`src/rtl/ram_rc_row_loader_if.sv`:
```
// Handshake and RAM-side bus of the ram_rc row loader.
// master = word source / RAM-side consumer, slave = the loader itself.
interface ram_rc_row_loader_if;
  logic [31:0] in_data;
  logic        in_valid;
  logic        in_last;
  logic        in_ready;
  logic        rnw;
  logic [2:0]  wa;
  logic [2:0]  ra;
  logic [7:0]  be;
  logic [63:0] di;
  logic        din_valid;
  logic        col_valid;
  logic [2:0]  col_idx;
  logic [3:0]  blk_rows;
  logic        block_done;

  modport master (
    output in_data, in_valid, in_last,
    input  in_ready, rnw, wa, ra, be, di, din_valid,
           col_valid, col_idx, blk_rows, block_done
  );

  modport slave (
    input  in_data, in_valid, in_last,
    output in_ready, rnw, wa, ra, be, di, din_valid,
           col_valid, col_idx, blk_rows, block_done
  );
endinterface

```
`src/rtl/ram_rc_row_loader.sv`:
```
// Packs 32-bit words into 64-bit rows, writes them into the 8x8 transpose
// RAM, then sweeps the column address and flags each column on RAM do.
module ram_rc_row_loader (
  input logic               clk,
  input logic               rst,
  ram_rc_row_loader_if.slave bus
);
  typedef enum logic [1:0] {FILL, FLUSH, READ, DONE} state_t;

  state_t      state_q, state_d;
  logic [2:0]  row_q, row_d;
  logic        half_q, half_d;
  logic [31:0] hold_q, hold_d;
  logic        rnw_q, rnw_d;
  logic [2:0]  wa_q, wa_d;
  logic [2:0]  ra_q, ra_d;
  logic [7:0]  be_q, be_d;
  logic [63:0] di_q, di_d;
  logic        dv_q, dv_d;
  logic        cv_q, cv_d;
  logic [2:0]  cidx_q, cidx_d;
  logic [3:0]  blk_q, blk_d;
  logic        bd_q, bd_d;
  logic        accept;

  assign accept       = bus.in_valid && (state_q == FILL);
  assign bus.in_ready = (state_q == FILL) && !rst;

  assign bus.rnw        = rnw_q;
  assign bus.wa         = wa_q;
  assign bus.ra         = ra_q;
  assign bus.be         = be_q;
  assign bus.di         = di_q;
  assign bus.din_valid  = dv_q;
  assign bus.col_valid  = cv_q;
  assign bus.col_idx    = cidx_q;
  assign bus.blk_rows   = blk_q;
  assign bus.block_done = bd_q;

  // Next-state and registered-output decode; strobes default low, be to FF.
  always_comb begin
    state_d = state_q;
    row_d   = row_q;
    half_d  = half_q;
    hold_d  = hold_q;
    wa_d    = wa_q;
    ra_d    = ra_q;
    di_d    = di_q;
    be_d    = 8'hFF;
    dv_d    = 1'b0;
    cv_d    = 1'b0;
    cidx_d  = cidx_q;
    blk_d   = blk_q;
    bd_d    = 1'b0;
    unique case (state_q)
      FILL: begin
        if (accept) begin
          if (!half_q) begin
            hold_d = bus.in_data;
            half_d = 1'b1;
            if (bus.in_last) begin
              dv_d    = 1'b1;
              be_d    = 8'h0F;
              wa_d    = row_q;
              di_d    = {bus.in_data, 32'h0};
              blk_d   = {1'b0, row_q} + 4'd1;
              state_d = FLUSH;
            end
          end else begin
            dv_d   = 1'b1;
            be_d   = 8'h00;
            wa_d   = row_q;
            di_d   = {hold_q, bus.in_data};
            row_d  = row_q + 3'd1;
            half_d = 1'b0;
            if ((row_q == 3'd7) || bus.in_last) begin
              blk_d   = {1'b0, row_q} + 4'd1;
              state_d = FLUSH;
            end
          end
        end
      end
      FLUSH: begin
        ra_d    = '0;
        state_d = READ;
      end
      READ: begin
        // do is registered in the RAM, so the column for ra appears next cycle
        cv_d   = 1'b1;
        cidx_d = ra_q;
        ra_d   = ra_q + 3'd1;
        if (ra_q == 3'd7) begin
          bd_d    = 1'b1;
          state_d = DONE;
        end
      end
      DONE: begin
        row_d   = '0;
        half_d  = 1'b0;
        state_d = FILL;
      end
      default: state_d = FILL;
    endcase
    rnw_d = (state_d == FILL) || (state_d == FLUSH);
  end

  // State and output registers with synchronous reset.
  always_ff @(posedge clk) begin
    if (rst) begin
      state_q <= FILL;
      row_q   <= '0;
      half_q  <= 1'b0;
      hold_q  <= '0;
      rnw_q   <= 1'b1;
      wa_q    <= '0;
      ra_q    <= '0;
      be_q    <= '1;
      di_q    <= '0;
      dv_q    <= 1'b0;
      cv_q    <= 1'b0;
      cidx_q  <= '0;
      blk_q   <= '0;
      bd_q    <= 1'b0;
    end else begin
      state_q <= state_d;
      row_q   <= row_d;
      half_q  <= half_d;
      hold_q  <= hold_d;
      rnw_q   <= rnw_d;
      wa_q    <= wa_d;
      ra_q    <= ra_d;
      be_q    <= be_d;
      di_q    <= di_d;
      dv_q    <= dv_d;
      cv_q    <= cv_d;
      cidx_q  <= cidx_d;
      blk_q   <= blk_d;
      bd_q    <= bd_d;
    end
  end
endmodule

```
`src/flat_wrapper.sv`:
```
// flat-port wrapper written by rule: the top's interface ports become plain ports
module ram_rc_row_loader_flat 
  (clk, rst, bus_in_data, bus_in_valid, bus_in_last, bus_in_ready, bus_rnw, bus_wa, bus_ra, bus_be, bus_di, bus_din_valid, bus_col_valid, bus_col_idx, bus_blk_rows, bus_block_done);
  ram_rc_row_loader_if bus_i ();
  input logic clk;
  input logic rst;
  input wire logic [$bits(bus_i.in_data)-1:0] bus_in_data;
  input wire logic [$bits(bus_i.in_valid)-1:0] bus_in_valid;
  input wire logic [$bits(bus_i.in_last)-1:0] bus_in_last;
  output wire logic [$bits(bus_i.in_ready)-1:0] bus_in_ready;
  output wire logic [$bits(bus_i.rnw)-1:0] bus_rnw;
  output wire logic [$bits(bus_i.wa)-1:0] bus_wa;
  output wire logic [$bits(bus_i.ra)-1:0] bus_ra;
  output wire logic [$bits(bus_i.be)-1:0] bus_be;
  output wire logic [$bits(bus_i.di)-1:0] bus_di;
  output wire logic [$bits(bus_i.din_valid)-1:0] bus_din_valid;
  output wire logic [$bits(bus_i.col_valid)-1:0] bus_col_valid;
  output wire logic [$bits(bus_i.col_idx)-1:0] bus_col_idx;
  output wire logic [$bits(bus_i.blk_rows)-1:0] bus_blk_rows;
  output wire logic [$bits(bus_i.block_done)-1:0] bus_block_done;
  assign bus_i.in_data = bus_in_data;
  assign bus_i.in_valid = bus_in_valid;
  assign bus_i.in_last = bus_in_last;
  assign bus_in_ready = bus_i.in_ready;
  assign bus_rnw = bus_i.rnw;
  assign bus_wa = bus_i.wa;
  assign bus_ra = bus_i.ra;
  assign bus_be = bus_i.be;
  assign bus_di = bus_i.di;
  assign bus_din_valid = bus_i.din_valid;
  assign bus_col_valid = bus_i.col_valid;
  assign bus_col_idx = bus_i.col_idx;
  assign bus_blk_rows = bus_i.blk_rows;
  assign bus_block_done = bus_i.block_done;
  ram_rc_row_loader u_core (.clk(clk), .rst(rst), .bus(bus_i));
endmodule
```
`config.mk`:
```
export PLATFORM = asap7
export DESIGN_NAME = ram_rc_row_loader_flat
export DESIGN_NICKNAME = d
export VERILOG_FILES = /design/src/rtl/ram_rc_row_loader_if.sv /design/src/rtl/ram_rc_row_loader.sv /design/src/flat_wrapper.sv
export SDC_FILE = /design/constraint.sdc
export NUM_CORES = 1
export LEC_CHECK = 0
export BUFFER_PORTS_ARGS = -buffer_cell BUFx2_ASAP7_75t_R
export CORE_MARGIN = 1.5
export CORE_UTILIZATION = 30
export CORNER = TC
export DETAILED_ROUTE_END_ITERATION = 8
export PLACE_DENSITY = 0.53
export SLEW_MARGIN = 25
export SYNTH_ARGS = -nofsm -noshare
export SYNTH_HDL_FRONTEND = slang
export SYNTH_SLANG_ARGS = --single-unit
```
`constraint.sdc`:
```
# times in ps, capacitances in fF
create_clock -name clk -period 220 [get_ports clk]
set_input_delay 33 -clock clk [delete_from_list [all_inputs] [get_ports clk]]
set_output_delay 33 -clock clk [all_outputs]
set_load 10 [all_outputs]
```
* Yosys cells after proc, flatten, opt, wreduce, memory -nomap -nowiden
Cells that the tools add are included.
** Word-level totals
- Bits in registers :: 127
- Input port bits :: 36
- Logic and storage cells :: 73
** Cells by class
- Add/subtract/negate cells :: 3
- Equality and inequality tests :: 9
- Multiplexer cells :: 26
- Bitwise logic cells :: 4
- Reductions and logical operators :: 17
** Operator list (count)
- $mux W64 :: 2
- $mux W8 :: 2
- $mux W3 :: 4
- $mux W4 :: 3
- $pmux W3 S2 :: 2
- $mux W2 :: 5
- $reduce_and A3 Y1 :: 3
- $pmux W2 S4 :: 1
- $add A3 B1 Y3 const B :: 2
- $eq A3 B3 Y1 const B :: 2
- $mux W1 :: 6
- $reduce_bool A2 Y1 :: 3
- $add A3 B1 Y4 const B :: 1
- $eq A2 B1 Y1 const B :: 2
- $eq A2 B2 Y1 const B :: 2
- $logic_not A2 Y1 :: 2
- $ne A2 B1 Y1 const B :: 2
- $not A1 Y1 :: 4
- $reduce_and A4 Y1 :: 1
- $reduce_or A3 Y1 :: 1
- $logic_and A1 B1 Y1 :: 2
- $logic_or A1 B1 Y1 :: 2
- $ne A2 B2 Y1 const B :: 1
- $pmux W1 S2 :: 1
- 3 further kinds :: 3

* Logic depth before layout (Yosys ltp)
Gate-level depths: netlist of run 1.
- Depth in word-level cells :: 8
- Gate-level depth with buffers :: 7

* Worst setup path before layout of run 1
Ideal clock, no wire load.
- Path kind :: register to register
- Start point :: reg u_core.state_q[0]
- End point :: reg u_core.hold_q[23]
- Setup time :: 20.1 ps
- Data arrival time :: 212.1 ps
- Setup slack :: -12.2 ps
- Cell stages (with the launch flop) :: 8
- Buffers on the path :: 3
- Cell sequence :: DFFHQNx1 BUFx6f NAND2x1 OR3x1 BUFx3 BUFx3 NAND2x1 OA211x2
** Between the ends
- Cells in the longest elaborated chain, start to end :: 3
** RTL lines
- start: declaration :: RTL line ram_rc_row_loader.sv:10 : state_t state_q, state_d;
- start signal: assignment :: RTL line ram_rc_row_loader.sv:125 : state_q <= state_d;
- $logic_not A2 Y1 (*) :: RTL line ram_rc_row_loader.sv:26, ram_rc_row_loader.sv:55
- $logic_and A1 B1 Y1 :: RTL line ram_rc_row_loader.sv:26 : assign accept = bus.in_valid && (state_q == FILL);
- $reduce_and A3 Y1 (no line) (*)
- end signal: assignment :: RTL line ram_rc_row_loader.sv:128 : hold_q <= hold_d;
- end: declaration :: RTL line ram_rc_row_loader.sv:13 : logic [31:0] hold_q, hold_d;
Mark *: on every way between the ends. The rest lies on a longest branch, timed or not.
A chain may end at the register's enable or synchronous reset.

* Worst setup path in the final report of run 1
- Start point :: reg u_core.state_q[0]
- End point :: reg u_core.wa_q[2], in the netlist u_core.bus.wa[2]
** Between the ends
- Cells in the longest elaborated chain, start to end :: 3
** RTL lines
- $logic_not A2 Y1 (*) :: RTL line ram_rc_row_loader.sv:26, ram_rc_row_loader.sv:55
- $logic_and A1 B1 Y1 :: RTL line ram_rc_row_loader.sv:26
- $reduce_and A3 Y1 (no line) (*)
- end signal: assignment :: RTL line ram_rc_row_loader.sv:130 : wa_q <= wa_d;
- end: declaration :: RTL line ram_rc_row_loader.sv:15 : logic [2:0] wa_q, wa_d;
Marks and branches as above.

==> results.py, run 1 <==
metrics = {
    "cts": {
        "clock_latency_ps": 83,
        "cts_num_sinks": 121,
        "cts_buffers": 17,
        "htree_levels": 4,
        "cts_tree": "done",
        "clkTransAtPathRegs_ps": 14,
        "ctsRootBufferMaster": "BUFx4",
        "cts_buffer_depth": 2,
    },
    "cells_and_area": {
        "final_cells": 924,
        "multi_input_area_sq_um": 29.67,
        "final_nets": 833,
        "fillerInstances": 1167,
        "final_layout_size_suffix_gt1_share_pct": 53.83,
        "area_delta_synth_final_pct": 48.11,
        "final-seq-area_sq_um": 35.30,
        "postLayoutCoreUtil_pct": 45.10,
        "diodes": 0,
        "design_area_sq_um": 108.0,
    },
    "run_status": {
        "status": "finished with violations",
        "violations": "setup timing",
    },
    "critical_path": {
        "cp_max_fo": 6,
        "crit-reg2reg-launch": "u_core.state_q[0]",
        "path_class": "flop to flop",
        "crit_path_end_kind": "flop",
        "rr_worst_depth": 8,
        "worst_ep_arrival_time_ps": 320,
        "required_ps": 288,
        "worstReg2RegEnd": "u_core.bus.wa[2]",
        "cp-start-kind": "flop",
        "ff2ff_setup_slack_ps": -32,
    },
    "floorplan": {
        "dieArea_sq_um": 345.4,
        "initial_utilization_pct": 30.45,
        "fp.coreArea_sq_um": 239.3,
        "die_x_um": 18.59,
        "io_pins": 126,
        "row_count": 57,
        "die_h_um": 18.59,
    },
    "synth": {
        "ys_seq_area_share_pct": 48.41,
        "synth_area_per_cell_sq_um": 0.1383,
        "synth_area_sq_um": 72.89,
        "yosys-top-cells-area": "DFFHQNx1 48%, OA211x2 12%, NAND2x1 8.5%",
        "synthCells": 527,
        "yosys_warnings": 1,
        "ys_seq_elements": 121,
        "synth_top_cell_by_area": "DFFHQNx1",
        "yosys_most_used_dff": "DFFHQNx1",
        "synthDistinctLibCells": 23,
        "synth_common_cells": "121 x DFFHQNx1, 94 x INVx1, 75 x OA211x2, 71 x NAND2x1, 40 x BUFx2",
        "synthMostInstantiatedCell": "DFFHQNx1",
        "async_flop_share_pct": 0,
        "synth_top_area_share_pct": 48.41,
        "synth_nets": 563,
    },
    "drt": {
        "dr_total_vias": 6019,
        "m2_length_um": 765,
        "wire_per_inst_um": 2.120,
        "maxUsedRoutingLayer": "M5",
        "drtPass1Iterations": 3,
        "ant_nets": 0,
        "dr_wl_m3_um": 959,
        "drt_iter0_drc": 111,
        "postRouteWirelength_um": 1959,
        "m4_length_um": 167,
        "via_per_inst": 6.514,
        "post-route-drc-count": 0,
    },
    "hold_path": {
        "min_path_cells": 3,
        "hold_path_class": "input pin to flop",
        "min_to": "u_core.hold_q[12]",
        "worstHoldStart": "bus_in_data[12]",
    },
    "power": {
        "p_int_w": 0.001372,
        "seqPwrFrac_pct": 38.5,
        "p_clk_share_pct": 37.4,
        "cellLeakagePower_nw": 113.3,
        "p_sw_w": 0.0005641,
        "power.share.switching_pct": 29.13,
        "p_total_w": 0.001936,
        "power_density_mw_per_mm2": 17940,
        "vdd_ir_drop_max_mv": 4.972,
        "combinationalPowerShare_pct": 24.0,
    },
    "global_route": {
        "grt_max_degree": 41,
        "grt_pass1_wl_um": 2864,
        "overflow": 0,
        "grt.total_usage_pct": 6.520,
        "first_global_vias": 5515,
    },
    "timing": {
        "min_period_over_period_pct": 114.5,
        "min_period_ps": 252.0,
        "slew_viol_final": 0,
        "worst_pin_slew_ps": 93.16,
        "fin_ws_ps": -31.96,
        "fmax_mhz": 3969,
        "rsz0062_at_grt": "true",
        "finalClockSkew_ps": 5.252,
        "maxSlewHeadroom_pct": 70.89,
        "setup_violations": 108,
        "hold_viol": 0,
    },
    "run": {
        "max_cap_viol_count": 0,
    },
    "placed_design": {
        "dpl.hpwl_um": 1142,
        "place.gp.congestion": 0.5205,
        "io_buffers": 125,
        "dpl_cell_area_sq_um": 84.24,
        "post-place-ws_ps": -13.81,
        "dpl.cell_count": 738,
    },
}
per-layer routing:
metal  GRT usage, %  up-vias
M1                -     2347
M4            2.721       84
M7                0        -
M3            12.95      336
M5            1.826        0
M6                0        0
M2            14.30     3252
how the worst max path moves through the flow:
stage	from	end	slack, ps
global route	u_core.state_q[1]	bus_in_ready	-38
global placement	u_core.state_q[0]	u_core.hold_q[27]	-12
CTS	u_core.state_q[1]	bus_in_ready	-30
detailed placement	u_core.state_q[0]	u_core.hold_q[15]	-14
finish	u_core.state_q[0]	u_core.bus.wa[2]	-32
floorplan	u_core.half_q	u_core.bus.di[34]	-5
power groups by stage:
stage | Clock [W] | Sequential, W | Combinational [W]
floorplan | 0 | 0.000763 | 0.000280
global placement | 0 | 0.000767 | 0.000340
detailed placement | 0 | 0.000767 | 0.000343
CTS | 0.000735 | 0.000748 | 0.000411
global route | 0.000762 | 0.000747 | 0.000483
finish | 0.000725 | 0.000746 | 0.000465
layout by cell type (no fill, tap or decap), types with 2 or more instances in the layout:
| master | instances |
|---|---|
| INVx1 | 84 |
| BUFx10 | 21 |
| BUFx12f | 5 |
| NAND2x1 | 70 |
| BUFx2 | 122 |
| NOR2x1 | 6 |
| AO32x1 | 35 |
| INVx5 | 3 |
| OA21x2 | 5 |
| BUFx4 | 4 |
| AND2x2 | 4 |
| OA211x2 | 75 |
| BUFx4f | 16 |
| XNOR2x2 | 3 |
| AO21x1 | 9 |
| DFFHQNx1 | 120 |
| OR3x1 | 3 |
| AND4x1 | 2 |
| AOI21x1 | 2 |
| AND3x1 | 5 |
| OAI21x1 | 2 |
| INVx3 | 5 |
| BUFx6f | 65 |
| AOI211x1 | 33 |
| INVx2 | 10 |
| BUFx3 | 92 |
| OR4x1 | 2 |
per-stage QoR:
step	hold WS, ps	TNS (ps)
3_5_place_dp	58.11	-896.2
2_1_floorplan	39.95	-111.8
6_report	3.957	-2357
5_1_grt	0.08352	-3288
3_3_place_gp	58.37	-760.4
4_1_cts	0.5574	-1773
critical path, stage by stage, from the launching register on:
cell,delay [ps]
DFFHQNx1,55
BUFx3,25
AND3x4,29
BUFx6f,17
OAI21x1,23
BUFx3,33
BUFx3,20
NAND2x1,8
OA211x2,27
what timing repair did:
action                     4_1_cts  5_1_grt
hold endpoints to repair       100       18
hold buffers                    65       18
setup endpoints to repair      159      199
gates resized for setup        121      129
pin swaps                       19        7
gates cloned                    11        4
setup buffers                   20       39
kinds of logic after synthesis:
family	count (synthesis)	share of synthesized area [%]
AO/OA/AOI/OAI	161	27.95
buffers and inverters	145	11.20
AND/OR/NAND/NOR	97	11.78
XOR/XNOR	3	0.6601
flip-flops	121	48.41
final cells by class:
class,instances,share of cell area (%)
Tap cell,114,3.079
Clock inverter,8,0.6213
Sequential cell,121,32.70
Multi-Input combinational cell,261,27.49
Clock buffer,24,4.254
Inverter,94,3.944
Timing Repair Buffer,302,27.92
state kept, by name, summed over array words and instances (netlist names):
| name | cells |
|---|---|
| u_core.bus.rnw | 1 |
| u_core.bus.col_idx | 3 |
| u_core.row_q | 3 |
| u_core.bus.col_valid | 1 |
| u_core.bus.wa | 3 |
| u_core.bus.din_valid | 1 |
| u_core.bus.block_done | 1 |
| u_core.bus.di | 64 |
| u_core.bus.be | 2 |
| u_core.bus.blk_rows | 4 |
| u_core.hold_q | 32 |
| u_core.bus.ra | 3 |
| u_core.half_q | 1 |
| u_core.state_q | 2 |
(Power assumes the default switching activity.)
==> run 2, diff against run 1 <==
--- a/config.mk
+++ b/config.mk
@@ -11,7 +11,9 @@
 export CORNER = TC
 export DETAILED_ROUTE_END_ITERATION = 8
 export PLACE_DENSITY = 0.53
+export SKIP_LAST_GASP = 1
 export SLEW_MARGIN = 25
 export SYNTH_ARGS = -nofsm -noshare
 export SYNTH_HDL_FRONTEND = slang
 export SYNTH_SLANG_ARGS = --single-unit
+export TNS_END_PERCENT = 5
==> results.py, run 2 (synthesized netlist as in run 1, its figures left out) <==
metrics = {
    "drt": {
        "post-route-drc-count": 0,
        "postRouteWirelength_um": 1686,
        "dr_total_vias": 5568,
        "drtPass1Iterations": 4,
        "wire_per_inst_um": 1.951,
        "ant_nets": 0,
        "via_per_inst": 6.444,
        "drt_iter0_drc": 131,
    },
    "global_route": {
        "grt_max_degree": 42,
        "grt_pass1_wl_um": 2672,
        "overflow": 0,
        "grt.total_usage_pct": 5.995,
        "first_global_vias": 5385,
    },
    "power": {
        "power_density_mw_per_mm2": 19240,
        "cellLeakagePower_nw": 88.52,
        "vdd_ir_drop_max_mv": 6.359,
    },
    "critical_path": {
        "cp-start-kind": "flop",
        "critPathLaunch": "u_core.state_q[0]",
        "path_class": "flop to flop",
        "cp-endpoint": "u_core.hold_q[2]",
        "rr_worst_depth": 6,
        "required_ps": 288,
        "crit_path_end_kind": "flop",
        "cp_max_fo": 32,
        "crit-reg2reg-launch": "u_core.state_q[0]",
        "ff2ff_setup_slack_ps": -31,
        "worstReg2RegEnd": "u_core.hold_q[2]",
        "worst_ep_arrival_time_ps": 318,
    },
    "timing": {
        "finalClockSkew_ps": 4.977,
        "min_period_over_period_pct": 113.9,
        "fmax_mhz": 3990,
        "min_period_ps": 250.6,
        "rsz0062_at_grt": "true",
        "fin_hold_ws_ps": 3.833,
        "slew_viol_final": 0,
        "hold_viol": 0,
        "maxSlewHeadroom_pct": 66.04,
        "worst_pin_slew_ps": 108.7,
        "fin_ws_ps": -30.61,
        "setup_violations": 157,
    },
    "cells_and_area": {
        "final_common_cell": "BUFx2",
        "final_layout_size_suffix_gt1_share_pct": 49.33,
        "area_delta_synth_final_pct": 33.39,
        "mostFrequentLayoutCells": "208 x BUFx2, 119 x DFFHQNx1, 90 x INVx1, 75 x OA211x2, 71 x NAND2x1",
        "design_area_sq_um": 97.22,
        "largest_register_ffs": 64,
        "diodes": 0,
        "fillerInstances": 1126,
        "final_nets": 773,
    },
    "floorplan": {
        "row_count": 57,
        "initial_utilization_pct": 30.45,
        "die_x_um": 18.59,
        "io_pins": 126,
        "die_h_um": 18.59,
        "fp.coreArea_sq_um": 239.3,
        "dieArea_sq_um": 345.4,
    },
    "cts": {
        "cts_buffers": 17,
        "clock_latency_ps": 83,
        "ctsRootBufferMaster": "BUFx4",
        "cts_tree": "done",
        "cts_num_sinks": 121,
        "cts_buffer_depth": 2,
        "htree_levels": 4,
        "clkTransAtPathRegs_ps": 15,
    },
    "placed_design": {
        "io_buffers": 125,
        "place.gp.congestion": 0.5156,
        "dpl_cell_area_sq_um": 83.85,
        "dpl.hpwl_um": 1112,
    },
    "hold_path": {
        "hold_path_class": "input pin to flop",
    },
    "run_status": {
        "status": "finished with violations",
        "violations": "setup timing",
    },
    "run": {
        "max_cap_viol_count": 0,
    },
}
run 2: changes by cell type in the layout (fill, tap and decap cells not counted), sizes merged:
cell	before	now
BUF	326	266
run 2: repair_timing:
item / CTS / global route
gates resized for setup: 12 / 13
hold buffers: 66 / 18
setup buffers: 8 / 1
setup endpoints to repair: 177 / 199
hold endpoints to repair: 102 / 18
cloned: 2 / 1
run 2: layout make-up:
cell class / count / area (sq um) / share of cell area (%)
Timing Repair Buffer: 242 / 19.39 / 19.95
Sequential cell: 121 / 35.31 / 36.32
Inverter: 94 / 4.170 / 4.289
Clock inverter: 8 / 0.6415 / 0.6599
Multi-Input combinational cell: 261 / 29.55 / 30.40
Clock buffer: 24 / 4.826 / 4.964
Tap cell: 114 / 3.324 / 3.419
run 2: routing by layer:
layer | GRT usage (%) | wire, um | up-vias
M2 | 13.36 | 692 | 2956
M4 | 2.427 | 136 | 82
M7 | 0 | 0 | -
M3 | 11.41 | 783 | 303
M1 | - | - | 2227
M6 | 0 | 0 | 0
M5 | 2.186 | 72 | 0
run 2: worst max-delay path, stage by stage, from the launching register on:
cell      delay, ps
DFFHQNx2         64
BUFx3            25
NAND2x1          13
OR3x1            39
BUFx10           34
NAND2x1          19
OA211x2          29
run 2: where the power goes:
group	internal (W)	leakage, nW	switching, W	total [W]
Clock	0.000467	7.90	0.000283	0.000751
Combinational	0.000142	53.5	0.000230	0.000373
Sequential	0.000720	27.1	0.0000272	0.000747
run 2: how the worst min path moves through the flow:
| stage | from | endpoint | depth (start not counted) |
|---|---|---|---|
| 2_1_floorplan | bus_in_data[0] | u_core.bus.di[0] | 1 |
| 3_3_place_gp | u_core.bus.di[60] | u_core.bus.di[60] | 1 |
| 3_5_place_dp | u_core.bus.di[61] | u_core.bus.di[61] | 1 |
| 4_1_cts | bus_in_data[21] | u_core.hold_q[21] | 3 |
| 5_1_grt | bus_in_data[10] | u_core.hold_q[10] | 3 |
| 6_report | bus_in_data[15] | u_core.hold_q[15] | 3 |
run 2: through the flow:
stage | power (W) | setup TNS [ps] | instances | util, % | worst slack, ps
after global placement | 0.001103 | -1090 | 736 | 35.03 | -16.07
after detailed placement | 0.001106 | -1354 | 736 | 35.03 | -19.34
after floorplan | 0.001040 | -158.4 | 527 | - | -5.059
final | 0.001870 | -2301 | 864 | 40.62 | -30.61
after global routing | 0.001921 | -3766 | 864 | 40.62 | -35.89
after CTS | 0.001875 | -2436 | 844 | 39.79 | -36.23
